[config.mk]
export PLATFORM = ihp-sg13g2
export DESIGN_NAME = pid_coinc_trigger
export DESIGN_NICKNAME = d
export VERILOG_FILES = /design/src/rtl/pid_coinc_trigger.sv
export SDC_FILE = /design/constraint.sdc
export NUM_CORES = 1
export LEC_CHECK = 0
export BUFFER_PORTS_ARGS = -buffer_cell sg13g2_buf_2
export CELL_PAD_IN_SITES_DETAIL_PLACEMENT = 1
export CELL_PAD_IN_SITES_GLOBAL_PLACEMENT = 1
export CORE_MARGIN = 20
export CORE_UTILIZATION = 40
export CTS_BUF_LIST = sg13g2_buf_8
export CTS_CLUSTER_DIAMETER = 200
export DETAILED_ROUTE_END_ITERATION = 6
export PLACE_DENSITY = 0.67
export SETUP_SLACK_MARGIN = 0.15
export SKIP_CTS_REPAIR_TIMING = 1
export SYNTH_ARGS = -nofsm -noshare
export SYNTH_HDL_FRONTEND = slang
export SYNTH_SLANG_ARGS = --single-unit
[constraint.sdc]
create_clock -name clk -period 2.2 [get_ports clk]
set_input_delay 0.44 -clock clk [delete_from_list [all_inputs] [get_ports clk]]
set_output_delay 0.44 -clock clk [all_outputs]
set_load 0.005 [all_outputs]
[src/rtl/pid_coinc_trigger.sv]
// Multiplicity coincidence trigger for per-channel electron/muon/pion PID match pulses.
// Optional macro PID_TRIG_TS_EN adds a free-running cycle counter and a trigger timestamp at BASE+8.
module pid_coinc_trigger #(
    parameter int unsigned NCH      = 8,
    parameter logic [7:0]  BASE     = 8'hC0,
    parameter logic [15:0] DEAD_DEF = 16'd20
) (
    input  logic           clk,
    input  logic           rst,
    input  logic [NCH-1:0] electron,
    input  logic [NCH-1:0] muon,
    input  logic [NCH-1:0] pion,
    input  logic           busy_in,
    output logic           trig_out,
    output logic [1:0]     trig_type,
    output logic [31:0]    DataOut,
    input  logic [31:0]    DataIn,
    input  logic [7:0]     Address,
    input  logic           Read,
    input  logic           Write,
    output logic           ack
);

    localparam int unsigned NB = 3 * NCH;

`ifdef PID_TRIG_TS_EN
    localparam logic [7:0] LAST_OFF = 8'd8;
`else
    localparam logic [7:0] LAST_OFF = 8'd7;
`endif

    typedef enum logic [1:0] {StIdle, StFire, StDead, StWaitB} state_e;

    // ------------------------------------------------------------------
    // Local bus decode and configuration registers
    // ------------------------------------------------------------------
    logic [7:0]     offset;
    logic           hit;
    logic           wr_en;
    logic           rd_en;
    logic           presc_wr;
    logic           sc_clr;

    logic [11:0]    ctrl_q;
    logic [NCH-1:0] mask_q;
    logic [23:0]    presc_q;
    logic [15:0]    dead_q;
    logic           ack_q;

    assign offset   = Address - BASE;
    assign hit      = (offset <= LAST_OFF);
    assign wr_en    = Write & hit;
    assign rd_en    = Read & hit;
    assign presc_wr = wr_en && (offset == 8'd2);
    assign sc_clr   = wr_en && (offset == 8'd7);

    always_ff @(posedge clk) begin
        if (rst) begin
            ctrl_q  <= 12'h20F;
            mask_q  <= '1;
            presc_q <= '0;
            dead_q  <= DEAD_DEF;
            ack_q   <= 1'b0;
        end else begin
            ack_q <= (Read | Write) & hit;
            if (wr_en) begin
                case (offset)
                    8'd0:    ctrl_q  <= DataIn[11:0];
                    8'd1:    mask_q  <= DataIn[NCH-1:0];
                    8'd2:    presc_q <= DataIn[23:0];
                    8'd3:    dead_q  <= DataIn[15:0];
                    default: ;
                endcase
            end
        end
    end

    assign ack = ack_q;

    logic       enable;
    logic [2:0] type_en;
    logic [3:0] win;
    logic [3:0] mult_eff;

    assign enable   = ctrl_q[0];
    assign type_en  = ctrl_q[3:1];
    assign win      = ctrl_q[7:4];
    assign mult_eff = (ctrl_q[11:8] == 4'd0) ? 4'd1 : ctrl_q[11:8];

    // ------------------------------------------------------------------
    // Input register, per-bit stretcher and coincidence
    // Bit layout of in_q / s: [NCH-1:0] electron, then muon, then pion.
    // ------------------------------------------------------------------
    logic [NB-1:0]      in_q;
    logic [NB-1:0][3:0] cnt_q;
    logic [NB-1:0]      s;
    logic [2:0][4:0]    pop;
    logic [2:0]         coinc_d;
    logic [2:0]         coinc_q;
    logic [2:0]         coinc_prev_q;
    logic [2:0]         coinc_rise;

    always_ff @(posedge clk) begin
        if (rst) begin
            in_q  <= '0;
            cnt_q <= '0;
        end else begin
            in_q <= {pion, muon, electron};
            for (int i = 0; i < NB; i++) begin
                if (in_q[i]) begin
                    cnt_q[i] <= win;
                end else if (cnt_q[i] != 4'd0) begin
                    cnt_q[i] <= cnt_q[i] - 4'd1;
                end
            end
        end
    end

    always_comb begin
        s = '0;
        for (int i = 0; i < NB; i++) begin
            s[i] = in_q[i] | (cnt_q[i] != 4'd0);
        end
    end

    always_comb begin
        pop     = '0;
        coinc_d = '0;
        for (int t = 0; t < 3; t++) begin
            for (int c = 0; c < NCH; c++) begin
                pop[t] = pop[t] + {4'd0, s[t*NCH + c] & mask_q[c]};
            end
            coinc_d[t] = (pop[t] >= {1'b0, mult_eff});
        end
    end

    always_ff @(posedge clk) begin
        if (rst) begin
            coinc_q      <= '0;
            coinc_prev_q <= '0;
        end else begin
            coinc_q      <= coinc_d;
            coinc_prev_q <= coinc_q;
        end
    end

    assign coinc_rise = coinc_q & ~coinc_prev_q;

    // ------------------------------------------------------------------
    // Trigger FSM with per-type prescale and deadtime
    // ------------------------------------------------------------------
    state_e          state_q, state_d;
    logic [15:0]     dead_cnt_q, dead_cnt_d;
    logic [2:0][7:0] pcnt_q, pcnt_d;
    logic [2:0][7:0] presc_val;
    logic [1:0]      type_q, type_d;
    logic            trig_q;
    logic [2:0]      cand;
    logic [1:0]      sel;

    assign presc_val = {presc_q[7:0], presc_q[15:8], presc_q[23:16]};
    assign cand      = coinc_q & type_en;

    always_comb begin
        sel        = 2'd0;
        state_d    = state_q;
        dead_cnt_d = dead_cnt_q;
        pcnt_d     = pcnt_q;
        type_d     = type_q;

        // Pion outranks muon outranks electron.
        if (cand[2]) begin
            sel = 2'd2;
        end else if (cand[1]) begin
            sel = 2'd1;
        end

        case (state_q)
            StIdle: begin
                if (enable && (cand != 3'b000)) begin
                    if (pcnt_q[sel] == presc_val[sel]) begin
                        pcnt_d[sel] = 8'd0;
                        state_d     = StFire;
                        type_d      = sel + 2'd1;
                    end else begin
                        pcnt_d[sel] = pcnt_q[sel] + 8'd1;
                    end
                end
            end
            StFire: begin
                if (dead_q == 16'd0) begin
                    state_d = StWaitB;
                end else begin
                    state_d    = StDead;
                    dead_cnt_d = dead_q;
                end
            end
            StDead: begin
                if (dead_cnt_q <= 16'd1) begin
                    state_d = StWaitB;
                end else begin
                    dead_cnt_d = dead_cnt_q - 16'd1;
                end
            end
            StWaitB: begin
                if (!busy_in) begin
                    state_d = StIdle;
                end
            end
            default: state_d = StIdle;
        endcase

        if (!enable) begin
            state_d = StIdle;
        end
        if (presc_wr) begin
            pcnt_d = '0;
        end
    end

    // trig_out follows FIRE by one register stage, so a registered FIRE always completes.
    always_ff @(posedge clk) begin
        if (rst) begin
            state_q    <= StIdle;
            dead_cnt_q <= '0;
            pcnt_q     <= '0;
            type_q     <= 2'b00;
            trig_q     <= 1'b0;
        end else begin
            state_q    <= state_d;
            dead_cnt_q <= dead_cnt_d;
            pcnt_q     <= pcnt_d;
            type_q     <= type_d;
            trig_q     <= (state_q == StFire);
        end
    end

    assign trig_out  = trig_q;
    assign trig_type = type_q;

    // ------------------------------------------------------------------
    // Scalers (saturating); a write to offset 7 clears all four
    // ------------------------------------------------------------------
    logic [2:0][31:0] raw_q;
    logic [31:0]      acc_q;

    always_ff @(posedge clk) begin
        if (rst || sc_clr) begin
            raw_q <= '0;
            acc_q <= '0;
        end else begin
            for (int t = 0; t < 3; t++) begin
                if (coinc_rise[t] && (raw_q[t] != 32'hFFFF_FFFF)) begin
                    raw_q[t] <= raw_q[t] + 32'd1;
                end
            end
            if ((state_q == StFire) && (acc_q != 32'hFFFF_FFFF)) begin
                acc_q <= acc_q + 32'd1;
            end
        end
    end

`ifdef PID_TRIG_TS_EN
    logic [31:0] ts_cnt_q;
    logic [31:0] ts_q;

    always_ff @(posedge clk) begin
        if (rst) begin
            ts_cnt_q <= '0;
            ts_q     <= '0;
        end else begin
            ts_cnt_q <= ts_cnt_q + 32'd1;
            if ((state_q == StIdle) && (state_d == StFire)) begin
                ts_q <= ts_cnt_q;
            end
        end
    end
`endif

    // ------------------------------------------------------------------
    // Read mux: zero unless addressed, so DataOut can be OR'd on the bus
    // ------------------------------------------------------------------
    always_comb begin
        DataOut = '0;
        if (rd_en) begin
            case (offset)
                8'd0:    DataOut = {20'd0, ctrl_q};
                8'd1:    DataOut[NCH-1:0] = mask_q;
                8'd2:    DataOut = {8'd0, presc_q};
                8'd3:    DataOut = {16'd0, dead_q};
                8'd4:    DataOut = raw_q[0];
                8'd5:    DataOut = raw_q[1];
                8'd6:    DataOut = raw_q[2];
                8'd7:    DataOut = acc_q;
`ifdef PID_TRIG_TS_EN
                8'd8:    DataOut = ts_q;
`endif
                default: DataOut = '0;
            endcase
        end
    end

    logic unused_bits;
    assign unused_bits = ^DataIn[31:24];

endmodule
==> out/results.txt, run 1 <==
Run status - finished, final reports clean
Most frequent cell on the critical path - buf_2
Number of global-route vias before repair - 17,762
Largest stage delay on the critical path - 190 ps
Htree depth - 3
Gate Count Post-Synth - 2,472
Synth cell types - 35
Post-Syn Area per Cell - 15.0 um^2
Initial antenna violation count - 0
Antenna Cells - 0
Hold Fails Final Rpt - 0
Fin crit share - 96.5%
Sequential Power Share - 55.5%
Tapcells - 0
Setup TNS Final - 0 ps
FMAX - 0.471 GHz
Buf/Inv on CP - 5
Post-route cell area - 42,300 um^2
Site Rows - 79
Commonest non-fill, non-tap cells in the layout - 373 x nor2_1, 360 x tiehi, 356 x dfrbpq_1, 241 x nand2_1, 209 x buf_1
Leak - 2940 nW
Metal2 WL - 44,000 um
Final Max Tran Viols - 0
Largest net degree at the start of global routing - 9
Final WL - 85,100 um
Total clock sinks - 360
RSZ-0062 raised after global routing - yes
Critical path required time - 1760 ps
First-pass GRT wire length - 128,000 um
Startpoint class of the critical path - primary input
I/O pin cnt - 105
Class of the most critical setup path - primary input to output pin
Filler cells - 6,363
Sw Share - 25.0%
Routed length on Metal3 - 39,700 um
GRT Util Overall - 9.24%
Placed cell areas - 40,400 um^2
WL/cell - 29.0 um
VDD IR max - 7.56 mV
Clock share of power - 20.6%
Cts bufs inserted - 54
DR DRC count - 0
I/O Buffers - 96
Post-synthesis cell area - 37,100 um^2
Max-cap check violation count - 0
Initial Util - 40.9%
YS warnings - 1
Die area - 119,000 um^2
# setup viols final - 0
Clock root buffer - buf_8
Placeable Area - 90,900 um^2
P_sw - 4.37 mW
Die Span X - 345 um
Setup crit end kind - output pin
Final nets - 3,003
Worst-Skew Late Latency - 330 ps
Fin cells - 2,935
Post-route ant nets - 0
Cells after DPL - 2,848
DP Wirelength - 67,800 um
Clk_skew - 13.6 ps
Comb power frac - 23.9%
Pwr per Cell Area - 413 nW/um^2
Seq cells post-synth - 360
GRT overflow - 0
Die Ht - 345 um
P_int - 13.1 mW
Most common cell after layout, fill and taps aside - nor2_1
CTS tree - done
Sequential share of the synthesized area - 47.5%
Hold crit path type - primary input to flop
Number of detailed-route iterations in the first pass - 4
Top FF cell, synth - dfrbpq_1
Clock transition at path regs - 30 ps
Layout cell share with drive strength beyond 1 - 9.27%
Max_slew headroom - 86.1%
Via count - 17,040
Metal4 wire length - 1400 um
Worst-margin pin slew - 349 ps
Largest delay share family, worst path - simple AND/OR/NAND/NOR gates
Tmin final - 2120 ps
Slowest library cell on the worst path - and3_2
Area grow syn2layout - 13.9%
Clk buf depth - 3
Vias/cell - 5.81
RD Place Congestion - 0.476
WP data arrival - 1680 ps
Critical Path Fanout Max - 8
First-iteration detailed-routing DRC count - 711
Critical path cell sequence - buf_16, nor4_2, buf_2, nor2b_1, buf_2, and3_2, buf_8, a22oi_1, nand4_1, nor2b_1, buf_2
Number of max-fanout violations in the final report - 0
==> synth_stat cells, types with 8 or more instances <==
library cell / n / share of area (%)
nor4_1: 10 / 0.29
nor2b_1: 91 / 2.2
a21oi_1: 215 / 5.3
xor2_1: 115 / 4.5
or3_1: 34 / 1.2
and2_1: 50 / 1.2
dfrbpq_1: 360 / 47
nand2_1: 245 / 4.8
or2_1: 27 / 0.66
nor3_1: 28 / 0.68
nand3_1: 106 / 2.6
and4_1: 12 / 0.47
xnor2_1: 67 / 2.6
a221oi_1: 8 / 0.31
buf_2: 54 / 1.3
a22oi_1: 124 / 3.6
inv_1: 24 / 0.35
a21o_1: 11 / 0.38
buf_4: 10 / 0.39
o21ai_1: 117 / 2.9
nand4_1: 32 / 0.94
and3_1: 11 / 0.38
buf_1: 264 / 5.2
nand2b_1: 31 / 0.76
nor2_1: 376 / 7.3
mux2_1: 31 / 1.5
==> layer usage <==
metal	vias up	global-route usage, %	share of wire, %
Metal1	9032	-	-
Metal2	7804	21.7	52
Metal3	204	15.7	47
Metal4	0	0	1.6
Metal5	-	0	0
==> sequential cells by signal, summed over array words and instances (netlist names) <==
signal        count
trig_out          1
dead_q           16
acc_q            32
dead_cnt_q       16
trig_type         2
in_q             24
presc_q          24
state_q           2
raw_q            96
ctrl_q           12
ack               1
cnt_q            96
mask_q            8
coinc_prev_q      3
pcnt_q           24
coinc_q           3
==> cells by family (layout without fill, tap and decap cells) <==
group / after synthesis / count (layout) / synth area share, %
flip-flops: 360 / 360 / 47.5
multiplexers: 32 / 32 / 1.57
buffers and inverters: 352 / 456 / 7.22
AO/OA/AOI/OAI: 477 / 477 / 12.5
AND/OR/NAND/NOR: 1068 / 1068 / 24.1
other: 1 / 360 / 0.0195
XOR/XNOR: 182 / 182 / 7.11
==> worst paths after layout <==
path | end | slack, ps | start | cells after the start
setup / recovery | DataOut[0] | 80 | Address[4] | 11
hold / removal | in_q[17] | 270 | pion[1] | 2
setup reg to reg | coinc_q[1] | 150 | cnt_q[53] | 13
hold reg to reg | pcnt_q[13] | 310 | pcnt_q[13] | 2
==> final cells by class <==
| class | count | area, um^2 | share of cell area (%) |
|---|---|---|---|
| Sequential cell | 360 | 17600 | 41.7 |
| Clock buffer | 57 | 1340 | 3.18 |
| Inverter | 24 | 131 | 0.309 |
| Timing Repair Buffer | 375 | 3590 | 8.49 |
| Tie cell | 360 | 2610 | 6.18 |
| Multi-Input combinational cell | 1759 | 17000 | 40.1 |
==> metrics by stage <==
| step | hold WS [ps] | util, % | worst slack (ps) | power (mW) |
|---|---|---|---|---|
| finish | 267 | 46.5 | 77.0 | 17.5 |
| global route | 203 | 46.5 | 5.33 | 18.3 |
| CTS | 217 | 45.9 | 17.6 | 17.3 |
| detailed placement | 298 | 44.4 | 14.5 | 13.7 |
| global placement | 286 | 44.4 | -8.13 | 13.6 |
| floorplan | 270 | - | 158 | 12.8 |
==> power by group through the flow <==
stage	Clock, mW	Sequential, mW	Combinational, mW
finish	3.60	9.70	4.17
floorplan	0	9.63	3.14
detailed placement	0	9.79	3.93
global route	3.93	9.73	4.64
global placement	0	9.77	3.78
CTS	3.68	9.70	3.95
Note: power is estimated with default switching activity, not from simulation.
==> run 2, diff against run 1 <==
Settings changed: CTS_CLUSTER_SIZE set to 6, GPL_TIMING_DRIVEN set to 0.
==> out/results.txt, run 2 (same netlist as run 1, synthesis figures left out) <==
Run status - complete, but fails checks
Failing checks - fanout limit, setup timing
FMAX - 0.429 GHz
Total clock sinks - 360
Most common cell after layout, fill and taps aside - buf_1
Critical path cell sequence - buf_16, nand2_2, nor4_2, nor2b_1, buf_2, and3_1, buf_8, buf_16, buf_16, a22oi_1, nand4_1, nor2b_1, buf_2
Number of detailed-route iterations in the first pass - 4
Largest delay share family, worst path - simple AND/OR/NAND/NOR gates
Commonest non-fill, non-tap cells in the layout - 412 x buf_1, 363 x nor2_1, 360 x tiehi, 354 x dfrbpq_1, 229 x nand2_1
Worst hold path cell count - 2
VDD IR max - 11.6 mV
Site Rows - 79
I/O Buffers - 93
Fin crit share - 106%
Worst-Skew Late Latency - 370 ps
P_int - 14.4 mW
Leak - 2710 nW
R2R Path Start - cnt_q[52]
Largest stage delay on the critical path - 220 ps
GRT Util Overall - 10.3%
Htree depth - 4
RSZ-0062 raised after global routing - yes
Die Ht - 345 um
Critical path required time - 1760 ps
Comb power frac - 26.1%
Tmin final - 2330 ps
GRT overflow - 0
Clock share of power - 24.0%
Vias/cell - 5.63
I/O pin cnt - 105
Area grow syn2layout - 25.6%
WP data arrival - 1890 ps
Final Max Tran Viols - 0
Top Registers - cnt_q (96), raw_q (96), acc_q (32)
Hold crit path type - primary input to flop
Slowest library cell on the worst path - nor4_2
Placeable Area - 90,900 um^2
Max_slew headroom - 85.5%
Most frequent cell on the critical path - buf_16
Post-route cell area - 46,700 um^2
Via count - 18,409
Sequential Power Share - 49.9%
Hold Fails Final Rpt - 0
R2R depth - 15
Worst R2R End - coinc_q[1]
Clock root buffer - buf_8
Routed length on Metal3 - 46,200 um
Clock transition at path regs - 30 ps
Die area - 119,000 um^2
# setup viols final - 15
Tapcells - 0
Clk buf depth - 3
Antenna Cells - 0
Worst-margin pin slew - 363 ps
Initial Util - 40.9%
Sw Share - 25.3%
Startpoint class of the critical path - primary input
Initial antenna violation count - 0
Util after Layout - 51.3%
Metal4 wire length - 1780 um
Number of global-route vias before repair - 18,611
Final WL - 97,400 um
Filler cells - 6,345
WL/cell - 29.8 um
P_sw - 4.86 mW
Pwr per Cell Area - 413 nW/um^2
Largest net degree at the start of global routing - 17
Post-route ant nets - 0
Worst hold margin - 223 ps
Worst slack, placed - -868 ps
First-iteration detailed-routing DRC count - 839
CTS tree - done
First-pass GRT wire length - 139,000 um
Die Span X - 345 um
Metal2 WL - 49,300 um
Placed cell areas - 41,400 um^2
Power Total - 19.2 mW
Worst Hold Launch - pion[3]
Layout cell share with drive strength beyond 1 - 13.6%
Number of max-fanout violations in the final report - 1
Critical Path Fanout Max - 8
Class of the most critical setup path - primary input to output pin
Max-cap check violation count - 0
RD Place Congestion - 0.474
Worst R2R Setup Slack - 110 ps
Cts bufs inserted - 77
Setup crit end kind - output pin
DP Wirelength - 75,700 um
Clk_skew - 9.88 ps
Worst Hold Endpoint - in_q[19]
DR DRC count - 0
Final nets - 3,334
Setup WS post-layout - -131 ps
Buf/Inv on CP - 6
## run 2: how the worst max path moves through the flow
stage / from / to / cells past startpoint
finish: Address[7] / DataOut[0] / 13
floorplan: Address[6] / DataOut[6] / 10
detailed placement: Address[6] / DataOut[15] / 13
global route: Address[7] / DataOut[2] / 13
CTS: Address[6] / DataOut[15] / 13
global placement: Address[6] / DataOut[15] / 12
## run 2: layer usage
layer / share of wire (%) / global-route usage (%)
Metal2: 51 / 23.3
Metal3: 47 / 18.4
Metal4: 1.8 / 0.0784
Metal5: 0.19 / 0
## run 2: cell type report
cell class | instances | area [um^2] | area share [%]
Buffer | 328 | 3480 | 7.45
Clock buffer | 81 | 1910 | 4.09
Inverter | 24 | 132 | 0.284
Multi-Input combinational cell | 1759 | 17200 | 36.8
Sequential cell | 360 | 17600 | 37.8
Tie cell | 360 | 2610 | 5.60
Timing Repair Buffer | 355 | 3720 | 7.97
## run 2: power groups by stage
stage,combinational (mW),clock (mW),sequential [mW]
floorplan,3.14,0,9.63
global placement,3.95,0,9.67
detailed placement,4.21,0,9.68
CTS,4.23,4.67,9.60
global route,5.49,4.95,9.64
finish,5.02,4.62,9.61
## run 2: metrics by stage
step           setup TNS (ps)  cells
6_report                -1150   3267
5_1_grt                 -2600   3267
4_1_cts                -37720   3120
3_5_place_dp           -76660   3039
3_3_place_gp           -26020   2924
2_1_floorplan               0   2831
==> run 3, diff against run 2 <==
Settings changed: REMOVE_ABC_BUFFERS set to 1.
==> out/results.txt, run 3 (same netlist as run 1, synthesis figures left out) <==
Worst-Skew Late Latency - 370 ps
Cts bufs inserted - 77
Worst setup path startpoint - Address[7]
Run status - complete, but fails checks
Setup WS post-layout - -153 ps
Layout cell share with drive strength beyond 1 - 10.7%
Final WL - 88,500 um
First-pass GRT wire length - 130,000 um
Number of max-fanout violations in the final report - 1
Area grow syn2layout - 16.2%
RD Place Congestion - 0.467
Final Max Tran Viols - 0
I/O Buffers - 96
Die area - 119,000 um^2
Antenna Cells - 0
CTS tree - done
Critical Path Fanout Max - 4
Site Rows - 79
Hold Fails Final Rpt - 0
Worst R2R Setup Slack - 150 ps
First-iteration detailed-routing DRC count - 960
GRT Util Overall - 9.49%
Critical path required time - 1760 ps
Worst Hold Launch - pion[7]
Most common cell after layout, fill and taps aside - nor2_1
Hold crit path type - primary input to flop
Worst-margin pin slew - 346 ps
Number of global-route vias before repair - 17,707
Die Ht - 345 um
Final nets - 3,025
Clock transition at path regs - 30 ps
Clock root buffer - buf_8
Die Span X - 345 um
Vias/cell - 5.91
Clk buf depth - 3
Fin crit share - 107%
Tapcells - 0
Placeable Area - 90,900 um^2
Startpoint class of the critical path - primary input
Max_slew headroom - 86.2%
Via count - 17,489
Failing checks - fanout limit, setup timing
Max-cap check violation count - 0
GRT overflow - 0
R2R depth - 12
I/O pin cnt - 105
WP data arrival - 1910 ps
VDD IR max - 8.21 mV
Leak - 2910 nW
Setup crit end kind - output pin
Total clock sinks - 360
Worst slack, placed - -1280 ps
Crit path capture - DataOut[0]
Initial Util - 40.9%
Largest net degree at the start of global routing - 17
Class of the most critical setup path - primary input to output pin
Clk_skew - 15.6 ps
RSZ-0062 raised after global routing - yes
FMAX - 0.425 GHz
Htree depth - 4
Worst R2R End - coinc_q[2]
Commonest non-fill, non-tap cells in the layout - 368 x nor2_1, 360 x tiehi, 353 x dfrbpq_1, 242 x nand2_1, 201 x a21oi_1
# setup viols final - 13
DR DRC count - 0
Number of detailed-route iterations in the first pass - 5
Post-route cell area - 43,200 um^2
Initial antenna violation count - 1
DP Wirelength - 67,500 um
WL/cell - 29.9 um
Post-route ant nets - 0
Top Registers - cnt_q (96), raw_q (96), acc_q (32)
Placed cell areas - 39,400 um^2
R2R Path Start - cnt_q[77]
Pwr per Cell Area - 428 nW/um^2
Tmin final - 2350 ps
Filler cells - 6,337
-- run 3: cell types whose count changed in the layout (fill, tap and decap cells not counted), sizes merged --
cell  change
buf     -309
-- run 3: layout make-up --
class / count / area, um^2 / share of cell area (%)
Inverter: 24 / 132 / 0.307
Multi-Input combinational cell: 1759 / 17000 / 39.5
Clock buffer: 81 / 1910 / 4.43
Timing Repair Buffer: 374 / 3820 / 8.85
Sequential cell: 360 / 17600 / 40.9
Tie cell: 360 / 2610 / 6.05
-- run 3: how the worst min path moves through the flow --
| stage | endpoint | slack (ps) | depth (start not counted) |
|---|---|---|---|
| final | in_q[23] | 230 | 2 |
| after global routing | in_q[23] | 150 | 2 |
| after CTS | in_q[23] | 170 | 2 |
| after detailed placement | raw_q[95] | 290 | 2 |
| after global placement | raw_q[95] | 280 | 2 |
| after floorplan | raw_q[95] | 270 | 2 |
-- run 3: critical path, stage by stage --
cell and delay, ps:
buf_16 50, nand2_2 40, nor4_2 110, buf_2 130
buf_2 90, nor2b_2 140, nor2b_2 170, buf_8 110
buf_16 70, buf_8 60, buf_1 70, a22oi_1 70
nand4_1 70, nor2b_2 170, buf_2 110
-- run 3: where the power goes --
group / switching (mW) / internal [mW] / total [mW]
clock: 1.90 / 2.70 / 4.60
sequential: 0.280 / 9.46 / 9.74
combinational: 2.41 / 1.72 / 4.13
total: 4.59 / 13.9 / 18.5
-- run 3: metrics by stage --
| step | util, % | TNS, ps | total power, mW | instances | hold slack [ps] |
|---|---|---|---|---|---|
| after floorplan | - | -96130 | 12.4 | 2503 | 270 |
| final | 47.5 | -787 | 18.5 | 2958 | 228 |
| after global routing | 47.5 | -2580 | 19.3 | 2958 | 149 |
| after global placement | 41.9 | -543590 | 13.2 | 2599 | 284 |
| after CTS | 45.5 | -113300 | 18.1 | 2865 | 166 |
| after detailed placement | 43.4 | -194340 | 13.5 | 2784 | 291 |
-- run 3: metal layers --
layer / GRT usage, % / vias up / wire, um
Metal5: 0 / - / 21
Metal4: 0.442 / 5 / 2980
Metal3: 14.8 / 332 / 36800
Metal2: 23.7 / 8068 / 48700
Metal1: - / 9084 / -
